<file path="config.mk">
export PLATFORM = ihp-sg13g2
export DESIGN_NAME = wb_arbiter_flat
export DESIGN_NICKNAME = d
export VERILOG_FILES = /design/src/rtl/wb_arbiter_if.sv /design/src/rtl/wb_arbiter.sv /design/src/flat_wrapper.sv
export SDC_FILE = /design/constraint.sdc
export NUM_CORES = 1
export LEC_CHECK = 0
export ABC_AREA = 1
export BUFFER_PORTS_ARGS = -buffer_cell sg13g2_buf_2
export CORE_AREA = 18 18 125 180
export CTS_BUF_LIST = sg13g2_buf_4 sg13g2_buf_8 sg13g2_buf_16
export CTS_CLUSTER_DIAMETER = 150
export DETAILED_ROUTE_END_ITERATION = 7
export DIE_AREA = 0 0 143 198
export PLACE_DENSITY = 0.69
export SLEW_MARGIN = 10
export SYNTH_ARGS = -nofsm -noshare
export SYNTH_HDL_FRONTEND = slang
export SYNTH_SLANG_ARGS = --single-unit
export TNS_END_PERCENT = 20
</file>
<file path="constraint.sdc">
create_clock -name i_clk -period 2.3 [get_ports i_clk]
set_clock_uncertainty 0.05 [all_clocks]
set_input_delay 0.115 -clock i_clk [delete_from_list [all_inputs] [get_ports i_clk]]
set_output_delay 0.115 -clock i_clk [all_outputs]
set_load 0.05 [all_outputs]
</file>
<file path="src/rtl/wb_arbiter_if.sv">
// Bundles the write-back arbiter's bus signals.
// The two request ports, issue, hazard query, flush and the register-file
// write port are grouped here. The arbiter connects through the slave modport.
interface wb_arbiter_if;
    // Execute write-back request (port A)
    logic        i_AValid;
    logic [4:0]  i_ARd;
    logic [31:0] i_AData;
    logic        o_AReady;
    // Load write-back request (port B)
    logic        i_BValid;
    logic [4:0]  i_BRd;
    logic [31:0] i_BData;
    logic        o_BReady;
    // Issued instruction that will write Rd
    logic        i_IssueValid;
    logic [4:0]  i_IssueRd;
    // Hazard query
    logic [4:0]  i_Rnum1;
    logic [4:0]  i_Rnum2;
    logic        o_Busy1;
    logic        o_Busy2;
    // Clears all pending-write state
    logic        i_Flush;
    // Register-file write port
    logic        o_Wen;
    logic [4:0]  o_Wnum;
    logic [31:0] o_Wd;

    modport slave (
        input  i_AValid, i_ARd, i_AData,
        output o_AReady,
        input  i_BValid, i_BRd, i_BData,
        output o_BReady,
        input  i_IssueValid, i_IssueRd,
        input  i_Rnum1, i_Rnum2,
        output o_Busy1, o_Busy2,
        input  i_Flush,
        output o_Wen, o_Wnum, o_Wd
    );

    modport master (
        output i_AValid, i_ARd, i_AData,
        input  o_AReady,
        output i_BValid, i_BRd, i_BData,
        input  o_BReady,
        output i_IssueValid, i_IssueRd,
        output i_Rnum1, i_Rnum2,
        input  o_Busy1, o_Busy2,
        output i_Flush,
        input  o_Wen, o_Wnum, o_Wd
    );
endinterface

</file>
<file path="src/rtl/wb_arbiter.sv">
// Write-back arbiter with a pending-write scoreboard.
// Two requesters (execute on A, load on B) share one register-file write port.
// The winner is captured at the accept edge and written one cycle later.
// A 32-entry pending scoreboard tracks issued-but-uncommitted destinations
// so that issue logic can query read-after-write hazards.
module wb_arbiter #(
    parameter bit RR_EN = 1'b1
) (
    input logic         i_clk,
    input logic         i_rst,
    wb_arbiter_if.slave bus
);

    logic        grant_a;
    logic        grant_b;
    logic        prio_b;
    logic [31:0] pending;
    logic [31:0] pending_next;

    // Grant selection: a lone requester always wins; ties go to A in fixed
    // mode, or to whichever port lost the previous acceptance in RR mode.
    always_comb begin
        grant_a = 1'b0;
        grant_b = 1'b0;
        if (!i_rst) begin
            if (bus.i_AValid && bus.i_BValid) begin
                if (RR_EN && prio_b) begin
                    grant_b = 1'b1;
                end else begin
                    grant_a = 1'b1;
                end
            end else begin
                grant_a = bus.i_AValid;
                grant_b = bus.i_BValid;
            end
        end
    end

    assign bus.o_AReady = grant_a;
    assign bus.o_BReady = grant_b;

    // Round-robin pointer moves only when a request is actually accepted.
    always_ff @(posedge i_clk) begin
        if (i_rst) begin
            prio_b <= 1'b0;
        end else if (grant_a) begin
            prio_b <= 1'b1;
        end else if (grant_b) begin
            prio_b <= 1'b0;
        end
    end

    // Register the winner for the write port; x0 writes are accepted but
    // never raise the write enable.
    always_ff @(posedge i_clk) begin
        if (i_rst) begin
            bus.o_Wen  <= 1'b0;
            bus.o_Wnum <= 5'd0;
            bus.o_Wd   <= 32'd0;
        end else begin
            bus.o_Wen <= 1'b0;
            if (grant_a) begin
                bus.o_Wnum <= bus.i_ARd;
                bus.o_Wd   <= bus.i_AData;
                bus.o_Wen  <= (bus.i_ARd != 5'd0);
            end else if (grant_b) begin
                bus.o_Wnum <= bus.i_BRd;
                bus.o_Wd   <= bus.i_BData;
                bus.o_Wen  <= (bus.i_BRd != 5'd0);
            end
        end
    end

    // Scoreboard update: the commit clears first so a same-cycle issue to
    // the same register re-sets it; flush wipes everything.
    always_comb begin
        pending_next = pending;
        if (bus.o_Wen) begin
            pending_next[bus.o_Wnum] = 1'b0;
        end
        if (bus.i_IssueValid && (bus.i_IssueRd != 5'd0)) begin
            pending_next[bus.i_IssueRd] = 1'b1;
        end
        if (bus.i_Flush) begin
            pending_next = 32'd0;
        end
        pending_next[0] = 1'b0;
    end

    // Scoreboard state register.
    always_ff @(posedge i_clk) begin
        if (i_rst) begin
            pending <= 32'd0;
        end else begin
            pending <= pending_next;
        end
    end

    assign bus.o_Busy1 = pending[bus.i_Rnum1];
    assign bus.o_Busy2 = pending[bus.i_Rnum2];

endmodule

</file>
<file path="src/flat_wrapper.sv">
// flat-port wrapper written by rule: the top's interface ports become plain ports
module wb_arbiter_flat 
#(
    parameter bit RR_EN = 1'b1
)
  (i_clk, i_rst, bus_i_AValid, bus_i_ARd, bus_i_AData, bus_o_AReady, bus_i_BValid, bus_i_BRd, bus_i_BData, bus_o_BReady, bus_i_IssueValid, bus_i_IssueRd, bus_i_Rnum1, bus_i_Rnum2, bus_o_Busy1, bus_o_Busy2, bus_i_Flush, bus_o_Wen, bus_o_Wnum, bus_o_Wd);
  wb_arbiter_if bus_i ();
  input logic i_clk;
  input logic i_rst;
  input wire logic [$bits(bus_i.i_AValid)-1:0] bus_i_AValid;
  input wire logic [$bits(bus_i.i_ARd)-1:0] bus_i_ARd;
  input wire logic [$bits(bus_i.i_AData)-1:0] bus_i_AData;
  output wire logic [$bits(bus_i.o_AReady)-1:0] bus_o_AReady;
  input wire logic [$bits(bus_i.i_BValid)-1:0] bus_i_BValid;
  input wire logic [$bits(bus_i.i_BRd)-1:0] bus_i_BRd;
  input wire logic [$bits(bus_i.i_BData)-1:0] bus_i_BData;
  output wire logic [$bits(bus_i.o_BReady)-1:0] bus_o_BReady;
  input wire logic [$bits(bus_i.i_IssueValid)-1:0] bus_i_IssueValid;
  input wire logic [$bits(bus_i.i_IssueRd)-1:0] bus_i_IssueRd;
  input wire logic [$bits(bus_i.i_Rnum1)-1:0] bus_i_Rnum1;
  input wire logic [$bits(bus_i.i_Rnum2)-1:0] bus_i_Rnum2;
  output wire logic [$bits(bus_i.o_Busy1)-1:0] bus_o_Busy1;
  output wire logic [$bits(bus_i.o_Busy2)-1:0] bus_o_Busy2;
  input wire logic [$bits(bus_i.i_Flush)-1:0] bus_i_Flush;
  output wire logic [$bits(bus_i.o_Wen)-1:0] bus_o_Wen;
  output wire logic [$bits(bus_i.o_Wnum)-1:0] bus_o_Wnum;
  output wire logic [$bits(bus_i.o_Wd)-1:0] bus_o_Wd;
  assign bus_i.i_AValid = bus_i_AValid;
  assign bus_i.i_ARd = bus_i_ARd;
  assign bus_i.i_AData = bus_i_AData;
  assign bus_o_AReady = bus_i.o_AReady;
  assign bus_i.i_BValid = bus_i_BValid;
  assign bus_i.i_BRd = bus_i_BRd;
  assign bus_i.i_BData = bus_i_BData;
  assign bus_o_BReady = bus_i.o_BReady;
  assign bus_i.i_IssueValid = bus_i_IssueValid;
  assign bus_i.i_IssueRd = bus_i_IssueRd;
  assign bus_i.i_Rnum1 = bus_i_Rnum1;
  assign bus_i.i_Rnum2 = bus_i_Rnum2;
  assign bus_o_Busy1 = bus_i.o_Busy1;
  assign bus_o_Busy2 = bus_i.o_Busy2;
  assign bus_i.i_Flush = bus_i_Flush;
  assign bus_o_Wen = bus_i.o_Wen;
  assign bus_o_Wnum = bus_i.o_Wnum;
  assign bus_o_Wd = bus_i.o_Wd;
  wb_arbiter #(.RR_EN(RR_EN)) u_core (.i_clk(i_clk), .i_rst(i_rst), .bus(bus_i));
endmodule
</file>
<file path="ihp-sg13g2_excerpts/config.mk">
# From ihp-sg13g2/config.mk (excerpt)
# A value set with ?= is a default, which the design's own settings replace.
export DONT_USE_CELLS += \
sg13g2_lgcp_1 \
sg13g2_sighold \
sg13g2_slgcp_1 \
sg13g2_dfrbp_2
export IO_PLACER_V ?= Metal2
export IO_PLACER_H ?= Metal3
export MIN_ROUTING_LAYER    ?= Metal2
export MAX_ROUTING_LAYER    ?= Metal5
</file>
<file path="ihp-sg13g2_excerpts/tech.lef">
# From ihp-sg13g2/lef/sg13g2_tech.lef (excerpt)
LAYER Metal2
  TYPE ROUTING ;
  DIRECTION VERTICAL ;
  PITCH 0.48 ;
  WIDTH 0.20 ;
END Metal2
LAYER Metal3
  TYPE ROUTING ;
  DIRECTION HORIZONTAL ;
  PITCH 0.42 ;
  WIDTH 0.20 ;
END Metal3
LAYER Metal4
  TYPE ROUTING ;
  DIRECTION VERTICAL ;
  PITCH 0.48 ;
  WIDTH 0.20 ;
END Metal4
LAYER Metal5
  TYPE ROUTING ;
  DIRECTION HORIZONTAL ;
  PITCH 0.42 ;
  WIDTH 0.20 ;
END Metal5
# From ihp-sg13g2/lef/sg13g2_stdcell.lef (excerpt)
SITE CoreSite
  CLASS CORE ;
  SIZE 0.48 BY 3.78 ;
END CoreSite
</file>
<file path="ihp-sg13g2_excerpts/setRC.tcl">
# From ihp-sg13g2/setRC.tcl (excerpt)
# kohm/um and pF/um, for estimates until the routed wires are extracted.
set_layer_rc -layer Metal2 -resistance 2.53519E-03 -capacitance 1.69121E-04
set_layer_rc -layer Metal3 -resistance 1.54329E-03 -capacitance 1.82832E-04
set_layer_rc -layer Metal4 -resistance 6.31424E-04 -capacitance 1.66454E-04
set_layer_rc -layer Metal5 -resistance 6.84051E-04 -capacitance 8.57431E-05
set_wire_rc -signal -resistance 2.07259E-03 -capacitance 1.73072E-04
set_wire_rc -clock -resistance 2.48603E-03 -capacitance 1.44812E-04
</file>
<file path="ihp-sg13g2_excerpts/cells.lib">
/* Excerpt of the cell library that the flow read, with its values unchanged. Cells: for some kinds
   of gate, the type with the most instances after synthesis of run 1. Some cells of the worst setup
   path after layout of run 1 are included. Some of that path's arcs have their delay table, with
   only the index points near the path's slews and loads. Everything else is left out. */
/* ihp-sg13g2/lib/sg13g2_stdcell_typ_1p20V_25C.lib */
library (sg13g2_stdcell_typ_1p20V_25C) {
  delay_model : table_lookup;
  capacitive_load_unit (1,pf);
  leakage_power_unit : "1pW";
  time_unit : "1ns";
  voltage_unit : "1V";
  input_threshold_pct_fall : 50;
  input_threshold_pct_rise : 50;
  nom_temperature : 25;
  nom_voltage : 1.2;
  output_threshold_pct_fall : 50;
  output_threshold_pct_rise : 50;
  slew_lower_threshold_pct_fall : 20;
  slew_lower_threshold_pct_rise : 20;
  slew_upper_threshold_pct_fall : 80;
  slew_upper_threshold_pct_rise : 80;
  operating_conditions (sg13g2_stdcell_typ_1p20V_25C) {
    process : 1;
    temperature : 25;
    voltage : 1.2;
  }
  lu_table_template (TIMING_DELAY_7x7ds1) {
    variable_1 : input_net_transition;
    variable_2 : total_output_net_capacitance;
  }
  cell (sg13g2_a221oi_1) {
    area : 14.5152;
    cell_leakage_power : 157.856;
    pin (Y) {
      direction : "output";
      function : "!((A1*A2)+(B1*B2)+C1)";
    }
    pin (A1) {
      direction : "input";
      capacitance : 0.00296655;
    }
    pin (A2) {
      direction : "input";
      capacitance : 0.00300247;
    }
    pin (B1) {
      direction : "input";
      capacitance : 0.00292453;
    }
    pin (B2) {
      direction : "input";
      capacitance : 0.00302059;
    }
    pin (C1) {
      direction : "input";
      capacitance : 0.0028559;
    }
  }
  cell (sg13g2_buf_1) {
    area : 7.2576;
    pin (X) {
      direction : "output";
      function : "A";
      timing () {
        related_pin : "A";
        timing_sense : positive_unate;
        timing_type : combinational;
        cell_rise (TIMING_DELAY_7x7ds1) {
          index_1 ("0.0186, 0.0966, 0.174, 0.3294");
          index_2 ("0.0234, 0.039, 0.0648");
          values ( \
            "0.115315, 0.158891, 0.230819", \
            "0.149228, 0.192875, 0.26469", \
            "0.170779, 0.214343, 0.286279", \
            "0.202704, 0.246186, 0.317797" \
          );
        }
      }
    }
    pin (A) {
      direction : "input";
      capacitance : 0.00226339;
    }
  }
  cell (sg13g2_buf_2) {
    area : 9.072;
    pin (X) {
      direction : "output";
      function : "A";
      timing () {
        related_pin : "A";
        timing_sense : positive_unate;
        timing_type : combinational;
        cell_rise (TIMING_DELAY_7x7ds1) {
          index_1 ("0.0966, 0.174");
          index_2 ("0.0468, 0.078");
          values ( \
            "0.164723, 0.20844", \
            "0.190429, 0.234213" \
          );
        }
        cell_fall (TIMING_DELAY_7x7ds1) {
          index_1 ("0.0186, 0.0966");
          index_2 ("0.001, 0.0468");
          values ( \
            "0.0610477, 0.122568", \
            "0.0973287, 0.160149" \
          );
        }
      }
    }
    pin (A) {
      direction : "input";
      capacitance : 0.00261926;
    }
  }
  cell (sg13g2_dfrbpq_1) {
    area : 48.9888;
    cell_leakage_power : 510.516;
    pin (Q) {
      direction : "output";
      function : "IQ";
    }
    pin (CLK) {
      direction : "input";
      capacitance : 0.00276968;
    }
    pin (D) {
      direction : "input";
      capacitance : 0.00141962;
    }
    pin (RESET_B) {
      direction : "input";
      capacitance : 0.00508666;
    }
    ff (IQ,IQN) {
      clear : "RESET_B'";
      clocked_on : "CLK";
      next_state : "D";
    }
  }
  cell (sg13g2_dlygate4sd3_1) {
    area : 16.3296;
    pin (X) {
      direction : "output";
      function : "A";
      timing () {
        related_pin : "A";
        timing_sense : positive_unate;
        timing_type : combinational;
        cell_fall (TIMING_DELAY_7x7ds1) {
          index_1 ("0.0186, 0.0966");
          index_2 ("0.001, 0.0234");
          values ( \
            "0.35893, 0.437052", \
            "0.402075, 0.480173" \
          );
        }
      }
    }
    pin (A) {
      direction : "input";
      capacitance : 0.00150175;
    }
  }
  cell (sg13g2_inv_2) {
    area : 7.2576;
    pin (Y) {
      direction : "output";
      function : "!(A)";
      timing () {
        related_pin : "A";
        timing_sense : negative_unate;
        timing_type : combinational;
        cell_rise (TIMING_DELAY_7x7ds1) {
          index_1 ("0.0186, 0.0966");
          index_2 ("0.001, 0.0468");
          values ( \
            "0.0178818, 0.0843021", \
            "0.0336635, 0.126716" \
          );
        }
      }
    }
    pin (A) {
      direction : "input";
      capacitance : 0.00567488;
    }
  }
  cell (sg13g2_nand2_1) {
    area : 7.2576;
    cell_leakage_power : 81.2456;
    pin (Y) {
      direction : "output";
      function : "!(A*B)";
      timing () {
        related_pin : "A";
        timing_sense : negative_unate;
        timing_type : combinational;
        cell_fall (TIMING_DELAY_7x7ds1) {
          index_1 ("0.0186, 0.0966");
          index_2 ("0.001, 0.0234, 0.039");
          values ( \
            "0.0301493, 0.124142, 0.187883", \
            "0.0529312, 0.165599, 0.230177" \
          );
        }
      }
    }
    pin (A) {
      direction : "input";
      capacitance : 0.00288593;
    }
    pin (B) {
      direction : "input";
      capacitance : 0.00297812;
    }
  }
  cell (sg13g2_nor2_1) {
    area : 7.2576;
    cell_leakage_power : 82.9235;
    pin (Y) {
      direction : "output";
      function : "!(A+B)";
    }
    pin (A) {
      direction : "input";
      capacitance : 0.00304068;
    }
    pin (B) {
      direction : "input";
      capacitance : 0.00291906;
    }
  }
  cell (sg13g2_nor2b_1) {
    area : 9.072;
    pin (Y) {
      direction : "output";
      function : "!(A+!B_N)";
      timing () {
        related_pin : "A";
        timing_sense : negative_unate;
        timing_type : combinational;
        cell_rise (TIMING_DELAY_7x7ds1) {
          index_1 ("0.0186, 0.0966");
          index_2 ("0.001, 0.0234, 0.039");
          values ( \
            "0.035322, 0.168088, 0.258256", \
            "0.0582541, 0.20336, 0.293643" \
          );
        }
      }
    }
    pin (A) {
      direction : "input";
      capacitance : 0.00292348;
    }
    pin (B_N) {
      direction : "input";
      capacitance : 0.00226593;
    }
  }
}
</file>
**Yosys cells after proc, flatten, opt, wreduce, memory -nomap -nowiden**

Cells that the tools add are included.

- Register bits: 71
- Output and inout port bits: 42
- Logic and storage cells: 48
- Bits of input ports: 95

- Reduce and logical (&&, ||, !) cells: 9
- Mux-type cells: 24
- Bitwise logic cells: 3
- Magnitude comparators: 6

Operators with widths:

| cell | count |
|---|---|
| 32-bit two-way mux | 4 |
| 32-bit AND | 1 |
| 32-bit NOT | 1 |
| 32-bit OR | 1 |
| 5-bit by 6-bit < comparator with 1-bit output, second input constant | 4 |
| 5-bit nonzero test | 3 |
| 1-bit two-way mux | 14 |
| 1-bit binary-select mux with 5-bit select | 2 |
| 1-bit demux with 5-bit select | 2 |
| 5-bit by 1-bit greater-or-equal comparator with 1-bit output, second input constant | 2 |
| 5-bit two-way mux | 2 |
| 1-bit logical AND | 4 |
| 2-bit nonzero test | 1 |
| 2-bit OR reduction | 1 |

**Depth between registers and ports, before layout**

Gate-level depths: netlist of run 1.

- Word-level depth: 9
- Depth in mapped cells: 10
- Mapped depth without buffers: 9

**Worst setup path after synthesis of run 1**

OpenSTA, ideal clock, no wires.

- Path kind: reg2reg
- Start: register u_core.bus.o_Wnum[2] (netlist name)
- End: register u_core.pending[14]
- Setup time: 126 ps
- Required time: 2,124 ps
- Path slack: 1,260 ps
- Clock period less this slack: 1,040 ps
- Path buffers: 0
- Stages on the path, launching flop included: 6
- Arrival time: 864 ps
- Cell sequence: dfrbpq_1 inv_1 nor3_1 inv_1 o21ai_1 a21oi_1

- Longest elaborated chain between the ends: 9
- Elaborated cells on any way between the ends: 10
- Classes of those cells: order compare (2); mux (4); bitwise (3); reduce/logical (1)

Ends and longest elaborated chain:

| element | RTL line | source |
|---|---|---|
| 5-bit by 6-bit < comparator with 1-bit output (implied by the code) / 5-bit by 1-bit greater-or-equal comparator with 1-bit output (equally long branches) | wb_arbiter.sv:79 | `pending_next[bus.o_Wnum] = 1'b0;` |
| 1-bit logical AND (implied by the code) | wb_arbiter.sv:79 |  |
| 1-bit two-way mux (implied by the code) | wb_arbiter.sv:79 |  |
| 1-bit demux with 5-bit select (*) | wb_arbiter.sv:79 |  |
| 32-bit NOT (no source line) (*) | - |  |
| 32-bit AND (no source line) (*) | - |  |
| 32-bit two-way mux (*) | wb_arbiter.sv:78 | `if (bus.o_Wen) begin` |
| 32-bit OR (no source line) | - |  |
| 32-bit two-way mux (*) | wb_arbiter.sv:81 | `if (bus.i_IssueValid && (bus.i_IssueRd != 5'd0)) begin` |
| to (signal assigned) | wb_arbiter.sv:95 | `pending <= pending_next;` |
| to (decl) | wb_arbiter.sv:17 | `logic [31:0] pending;` |

Every way passes the cells marked *; elsewhere a longest branch is shown, timed or not.
A chain may end at the register's enable or synchronous reset.

**Worst setup path after layout of run 1**

- Start: input i_rst
- End: output bus_o_BReady

- Longest elaborated chain between the ends: 1

Ends and longest elaborated chain:

| element | RTL line | source |
|---|---|---|
| from (decl) | flat_wrapper.sv:9 | `input logic i_rst;` |
| 1-bit two-way mux | wb_arbiter.sv:25 | `if (!i_rst) begin` |
| to (decl) | flat_wrapper.sv:17 | `output wire logic [$bits(bus_i.o_BReady)-1:0] bus_o_BReady;` |

Every way passes these cells.

**Use of the excerpt's cells after synthesis of run 1**

Cells by type:

| library cell | count | total area (sq um) |
|---|---|---|
| nand2_1 | 106 | 769.3 |
| dfrbpq_1 | 70 | 3,429.2 |
| nor2_1 | 55 | 399.2 |
| nor2b_1 | 39 | 353.8 |
| a221oi_1 | 36 | 522.5 |
| buf_1 | 16 | 116.1 |
| buf_2 | 12 | 108.9 |
| inv_2 | 3 | 21.8 |
| types not in the excerpt (16) | 188 | 1,723.5 |
| all cells | 525 | 7,444.3 |

**Worst setup path after layout of run 1, arc by arc**

With extracted wires. A load is pins plus wire; the timer also models wire resistance, so a delay can differ from the table's value at that load.

- Path kind: in2out
- Arrival at the input port: 0.1150 ns

Arcs:

| library cell | pins | edges | wire delay to the input (ns) | input transition (ns) | output load (pF) | cell delay (ns) |
|---|---|---|---|---|---|---|
| dlygate4sd3_1 | A->X | fall->fall | 0.0000 | 0.0001 | 0.0040 | 0.3592 |
| buf_2 | A->X | fall->fall | 0.0000 | 0.0397 | 0.0385 | 0.1209 |
| nor2b_1 | A->Y | fall->rise | 0.0003 | 0.0713 | 0.0034 | 0.0661 |
| nand2_1 | A->Y | rise->fall | 0.0000 | 0.0559 | 0.0099 | 0.0819 |
| inv_2 | A->Y | fall->rise | 0.0001 | 0.0711 | 0.0092 | 0.0435 |
| buf_1 | A->X | rise->rise | 0.0001 | 0.0344 | 0.0315 | 0.1445 |
| buf_1 | A->X | rise->rise | 0.0006 | 0.1341 | 0.0376 | 0.1988 |
| buf_1 | A->X | rise->rise | 0.0011 | 0.1589 | 0.0363 | 0.2023 |
| buf_2 | A->X | rise->rise | 0.0005 | 0.1536 | 0.0527 | 0.1915 |

- Arrival time: 1.5272 ns
- Required time: 2.1350 ns
- Path slack: 0.6078 ns

==> impl_results.md, run 1 <==
* Worst Path Required at 2.13 ns
* Tap Cells at 0
* Final nets at 879
* Initial antenna violation count at 0
* Pint at 2920 uW
* Die W at 143 um
* Dpl cell area at 0.00908 mm^2
* Reg area at 0.00343 mm^2
* Most frequent CP cell: buf_1
* Clk root buf: buf_8
* Area grow syn2layout at 40.5%
* Worst rel slew slack at 82.1%
* Synthesized flop and latch total at 70
* Port Buffers at 136
* Post-Synthesis Cells at 525
* Most common cell in the netlist: nand2_1
* Net Sw Frac at 19.3%
* Clk sink count at 70
* Finished Cell Area at 0.0105 mm^2
* Seq/Total Area, Yosys at 46.1%
* CP peak stage delay at 0.36 ns
* Rows at 42
* Cell area after synthesis at 0.00744 mm^2
* Unrepaired setup endpoints after global routing: false
* Synth cell count leaders: nand2_1, dfrbpq_1, nor2_1
* Sw power at 699 uW
* Deepest clock path buffer count at 2
* Max Cap Viol at 0
* First drt pass iteration count at 5
* Synth top area cells: dfrbpq_1, nand2_1, a221oi_1
* Vias post-DR at 4444
* Pre-CTS WS at 0.961 ns
* Setup total negative slack at 0 ns
* CTS tree: built
* Grt total ovfl at 0
* Synth area leader: dfrbpq_1
* Worst Hold Path EP: u_core.bus.o_Wnum[1]$_SDFFE_PP0P_
* R2R setup slack at 0.96 ns
* CTS Hold Bufs at 35
* CP endpoint kind: primary output
* Final Core Density at 61.8%
* Largest net degree at the start of global routing at 17
* Critical path launch point type: primary input
* Share of the synthesized area in the top cell type at 46.1%
* Htree depth at 4
* Setup violations, final at 0
* Area of the multi-input gates at 0.00346 mm^2
* CP delay by family, top: buffers and inverters
* GP Congestion at 0.644
* Hold Path Class: in2reg
* Comb power frac at 11.5%
* Non-filler cells in the finished layout at 792
* Hold Crit Depth at 3
* Max-fanout violation count at 1
* Lkg Pwr at 0.467 uW
* Ys Warns at 1
* Slew at the pin with the worst max-slew slack at 0.449 ns
* Mapped Avg Cell Area at 14.2 um^2
* IO Pins at 137
* Final Slew Violations at 0
* Post-Route WL at 19600 um
* Peak supply drop at 9.30 mV
* Residual DRC at 0
* Worst Setup Slack, final at 0.608 ns
* Worst Path Buf+Inv at 7
* CP max FO at 8
* Main flop type after synthesis: dfrbpq_1
* Critical path arrival at 1.53 ns
* Worst setup path class: in2out
* Placed insts at 730
* First-pass GRT wire length at 29800 um
* Hold Path Origin: bus_i_BRd[1]
* Drt wl/cell at 24.7 um
* Synth cell types at 24
* R2R Path End: u_core.bus.o_Wd[30]$_SDFFE_PP0P_
* PwrDens at 346 mW/mm^2
* Worst-path cell chain: dlygate4sd3_1 > buf_2 > nor2b_1 > nand2_1 > inv_2 > buf_1 > buf_1 > buf_1 > buf_2
* Share of cells above drive strength 1 at 21.0%
* HPWL Detailed at 15700 um
* Violated checks: fanout limit
* Hold Fails Final Rpt at 0
* R2R Path Start: u_core.prio_b$_SDFFE_PP0P_
* Metal4 routed WL at 1650 um
* Final ANT Viol Nets at 0
* Period utilization at 73.6%
* CTS clk-pin slew, worst paths at 0.03 ns
* Setup Buffers After CTS at 0
* Vert. Die Dim at 198 um
* Fillers at 918
* Status: finished, violations left
* Tmin final at 1.69 ns
* Metal3 WL at 7760 um
* Seq pwr share at 47.7%
* Clk pwr share at 40.8%
* Initial Util at 44.0%
* CORE AREA at 0.0169 mm^2
* Max Fclk at 0.591 GHz
* Total GRT Usage at 9.59%
* # diodes at 0
* Vias per cell at 5.61
* Worst skew pair latency at 0.29 ns
* Post-cts resize count at 0
* Vias in the first global route at 4435
* Number of buffers created by CTS at 17
* R2r worst-path depth at 8
* Slowest CP cell: dlygate4sd3_1
* Die Footprint at 0.0283 mm^2
* Metal2 wire length at 10100 um
* Starting DRT DRC Count at 350
==> area by class of cell <==
cell class / instances / share of cell area, %
timing repair buffer: 204 / 19.5
sequential: 70 / 32.8
clock buffer: 17 / 7.16
tie: 70 / 4.86
multi-input combinational: 383 / 33.0
clock inverter: 10 / 0.520
inverter: 38 / 2.08
==> placed cells by master, fill, tap and decap left out, drive strengths merged <==
cell type / Yosys / routed
nor2: 56 / 56
tiehi: 1 / 70
nor3: 14 / 14
nor2b: 40 / 40
buf: 33 / 186
a21oi: 36 / 36
nand2: 106 / 106
nand3: 43 / 43
dfrbpq: 70 / 70
o21ai: 28 / 28
dlygate4sd3: 0 / 35
a22oi: 6 / 6
a221oi: 36 / 36
inv: 38 / 48
nand2b: 14 / 14
nand4: 3 / 3
or4: 1 / 1
==> sequential cells by signal, indices dropped and copies added, names as in the netlist <==
name,cells
u_core.bus.o_Wd,32
u_core.bus.o_Wnum,5
u_core.pending,31
u_core.bus.o_Wen,1
u_core.prio_b,1
==> worst max path at each step <==
stage | from | endpoint | slack (ns) | depth (start not counted)
after CTS | i_rst | bus_o_BReady | 0.61 | 9
after global placement | i_rst | bus_o_BReady | 1.0 | 8
final | i_rst | bus_o_BReady | 0.61 | 9
after floorplan | u_core.bus.o_Wnum[2]$_SDFFE_PP0P_ | u_core.pending[14]$_SDFF_PP0_ | 1.26 | 5
after global routing | i_rst | bus_o_BReady | 0.49 | 9
after detailed placement | i_rst | u_core.bus.o_Wd[30]$_SDFFE_PP0P_ | 0.96 | 9
==> per-stage QoR <==
step / hold WS (ns) / power (uW)
3_3_place_gp: 0.256 / 2110
3_5_place_dp: 0.257 / 2120
2_1_floorplan: 0.207 / 1980
4_1_cts: 0.00142 / 3640
6_report: 0.00960 / 3620
5_1_grt: 0.00259 / 3730
==> power groups by stage <==
stage                     clock network (uW)  logic, uW  registers (uW)
after floorplan                            0        179            1800
after global placement                     0        370            1740
after detailed placement                   0        376            1740
after CTS                               1500        414            1730
after global routing                    1550        452            1730
final                                   1480        418            1730
==> cell families after synthesis <==
logic type / Yosys count / share of synthesized area (%)
compound gates: 106 / 15.7
other cells: 1 / 0.0975
simple gates: 277 / 30.7
buf+inv: 71 / 7.41
flops: 70 / 46.1
==> routing by layer <==
metal / vias to the layer above / track usage (%) / share of wire [%]
Metal3: 205 / 13.4 / 40
Metal5: - / 0 / 0
Metal2: 1947 / 25.1 / 52
Metal1: 2292 / - / -
Metal4: 0 / 1.17 / 8.4
==> tightest hold or removal path, delay by kind of cell <==
kind	cells	cell delay (ns)
buffers and inverters	1	0.06
AOI/OAI and AO/OA	1	0.07
and+or+nand+nor	1	0.05
No activity file was read; power rests on OpenSTA's default activity.
==> run 2, diff against run 1 <==
--- a/config.mk
+++ b/config.mk
@@ -5,14 +5,14 @@
 export SDC_FILE = /design/constraint.sdc
 export NUM_CORES = 1
 export LEC_CHECK = 0
-export ABC_AREA = 1
+export ABC_AREA = 0
 export BUFFER_PORTS_ARGS = -buffer_cell sg13g2_buf_2
-export CORE_AREA = 18 18 125 180
+export CORE_AREA = 18 18 121 175
 export CTS_BUF_LIST = sg13g2_buf_4 sg13g2_buf_8 sg13g2_buf_16
 export CTS_CLUSTER_DIAMETER = 150
 export DETAILED_ROUTE_END_ITERATION = 7
-export DIE_AREA = 0 0 143 198
-export PLACE_DENSITY = 0.69
+export DIE_AREA = 0 0 139 193
+export PLACE_DENSITY = 0.73
 export SLEW_MARGIN = 10
 export SYNTH_ARGS = -nofsm -noshare
 export SYNTH_HDL_FRONTEND = slang
==> constraint.sdc (replaced) <==
create_clock -name i_clk -period 1.4 [get_ports i_clk]
set_clock_uncertainty 0.05 [all_clocks]
set_input_delay 0.07 -clock i_clk [delete_from_list [all_inputs] [get_ports i_clk]]
set_output_delay 0.07 -clock i_clk [all_outputs]
set_load 0.05 [all_outputs]
==> impl_results.md, run 2 <==
* CP endpoint kind: register
* Hold Fails Final Rpt at 0
* Htree depth at 4
* Tap Cells at 0
* Number of buffers created by CTS at 17
* Port Buffers at 136
* Violated checks: fanout limit
* Hold Path Class: in2reg
* Status: finished, violations left
* Vias per cell at 6.17
* Metal2 wire length at 11300 um
* Worst rel slew slack at 83.6%
* Biggest register: u_core.bus.o_Wd
* Die Footprint at 0.0268 mm^2
* Final Core Density at 67.3%
* Tmin final at 1.38 ns
* Critical path arrival at 1.49 ns
* Slew at the pin with the worst max-slew slack at 0.410 ns
* Total GRT Usage at 11.3%
* Synth area leader: dfrbpq_1
* Area grow syn2layout at 54.5%
* Worst setup path class: in2reg
* Critical path launch point type: primary input
* Period utilization at 98.2%
* CTS tree: built
* Top Registers: u_core.bus.o_Wd (32), u_core.pending (31), u_core.bus.o_Wnum (5)
* CORE AREA at 0.0159 mm^2
* Vias in the first global route at 4390
* Final Slew Violations at 0
* Max Cap Viol at 0
* Grt total ovfl at 0
* CP max FO at 8
* Worst Path Required at 1.51 ns
* First-pass GRT wire length at 32500 um
* Mapped Avg Cell Area at 17.4 um^2
* Synthesized flop and latch total at 70
* Final nets at 807
* GP Congestion at 0.587
* Drt wl/cell at 30.0 um
* Share of the synthesized area in the top cell type at 49.4%
* Vias post-DR at 4440
* Max-fanout violation count at 1
* Share of cells above drive strength 1 at 22.6%
* First drt pass iteration count at 4
* Vert. Die Dim at 193 um
* Most common cell after layout, fill and taps aside: buf_2
* Fillers at 711
* Setup total negative slack at 0 ns
* Worst skew pair latency at 0.29 ns
* Synth cell types at 28
* Synth cell count leaders: nand2_1, a21oi_1, dfrbpq_1
* Die W at 139 um
* Initial antenna violation count at 0
* Most frequent cells in the layout: buf_2, dlygate4sd3_1, nand2_1
* Clk sink count at 70
* Residual DRC at 0
* Metal4 routed WL at 2000 um
* Largest net degree at the start of global routing at 17
* Most common cell in the netlist: nand2_1
* Deepest clock path buffer count at 2
* Max Fclk at 0.727 GHz
* PwrDens at 559 mW/mm^2
* Initial Util at 43.6%
* Synth top area cells: dfrbpq_1, a21oi_1, nand2_1
* Seq/Total Area, Yosys at 49.4%
* Metal3 WL at 8260 um
* Lkg Pwr at 0.420 uW
* Post-Synthesis Cells at 399
* Ys Warns at 1
* Cell area after synthesis at 0.00694 mm^2
* CTS clk-pin slew, worst paths at 0.03 ns
* Clk root buf: buf_8
* Final ANT Viol Nets at 0
* IO Pins at 137
* HPWL Detailed at 14200 um
* Max FFs per register at 32
* Unrepaired setup endpoints after global routing: true
* Starting DRT DRC Count at 372
* Setup violations, final at 0
* Peak supply drop at 4.83 mV
* Main flop type after synthesis: dfrbpq_1
* Post-Route WL at 21600 um
* Rows at 41
* # diodes at 0
[run 2: cell count changes after synthesis, moves of 30 or more]
cell	before	now
nand3_1	43	4
a221oi_1	36	2
nand2_1	106	74
nor2_1	55	9
nor2b_1	39	9
a21oi_1	36	70
a22oi_1	6	37
[run 2: worst paths after layout]
check | slack, ns | to | startpoint | cells past startpoint
worst min-delay path | 0.04 | u_core.pending[3]$_SDFF_PP0_ | bus_i_IssueRd[4] | 4
worst max-delay path | 0.02 | u_core.bus.o_Wnum[0]$_SDFFE_PP0P_ | i_rst | 7
worst max register to register | 0.04 | u_core.bus.o_Wnum[0]$_SDFFE_PP0P_ | u_core.prio_b$_SDFFE_PP0P_ | 6
worst min register to register | 0.25 | u_core.bus.o_Wd[13]$_SDFFE_PP0P_ | u_core.bus.o_Wd[13]$_SDFFE_PP0P_ | 2
[run 2: worst max-delay path: stages]
cell           delay, ns
dlygate4sd3_1       0.38
buf_2               0.13
nor3_2              0.18
buf_2               0.14
a22oi_1             0.08
dlygate4sd3_1       0.42
a21oi_1             0.08
[run 2: what timing repair did]
| item | 4_1_cts | 5_1_grt |
|---|---|---|
| hold endpoints to repair | 41 | 0 |
| setup buffers | 0 | 5 |
| endpoints found under the setup margin | 0 | 6 |
| hold buffers | 78 | 0 |
| resized for setup | 0 | 6 |
[run 2: where the power goes]
part | switching [uW] | total, uW | internal (uW)
Combinational | 391 | 733 | 342
Sequential | 34.5 | 2830 | 2800
Clock | 699 | 2430 | 1730
[run 2: cell type report]
class	count	area (um^2)	share of cell area (%)
clock buffers	17	749	6.99
clock inverters	10	54.4	0.508
inverters	6	32.7	0.305
multi-input cells	292	3110	29.0
flip-flops and latches	70	3430	32.0
tie cells	70	508	4.74
repair buffers	255	2830	26.4
[run 2: layer usage]
layer / vias to the layer above / global-route usage (%) / part of all wire, %
Metal5: - / 0 / 0.074
Metal3: 260 / 14.9 / 38
Metal2: 2086 / 31.2 / 52
Metal1: 2092 / - / -
Metal4: 2 / 1.90 / 9.2
[run 2: through the flow]
step / instances / setup slack, ns / instance area [um^2] / power (uW) / hold slack [ns]
floorplan: 468 / 0.254 / 7440 / 3200 / 0.159
detailed placement: 611 / 0.265 / 8610 / 3410 / 0.223
global route: 720 / -0.0754 / 10700 / 6160 / 0.0385
finish: 720 / 0.0245 / 10700 / 5990 / 0.0391
CTS: 716 / 0.0191 / 10700 / 5990 / 0.0225
global placement: 611 / 0.311 / 8610 / 3390 / 0.218
[run 2: cells by family (layout without fill, tap and decap cells)]
logic type	after synthesis	count (layout)	share of synthesized area, %
AO/OA/AOI/OAI	143	143	19.9
AND/OR/NAND/NOR	128	128	15.6
flip-flops	70	70	49.4
buffers and inverters	36	288	5.75
multiplexers	21	21	9.23
other	1	70	0.105
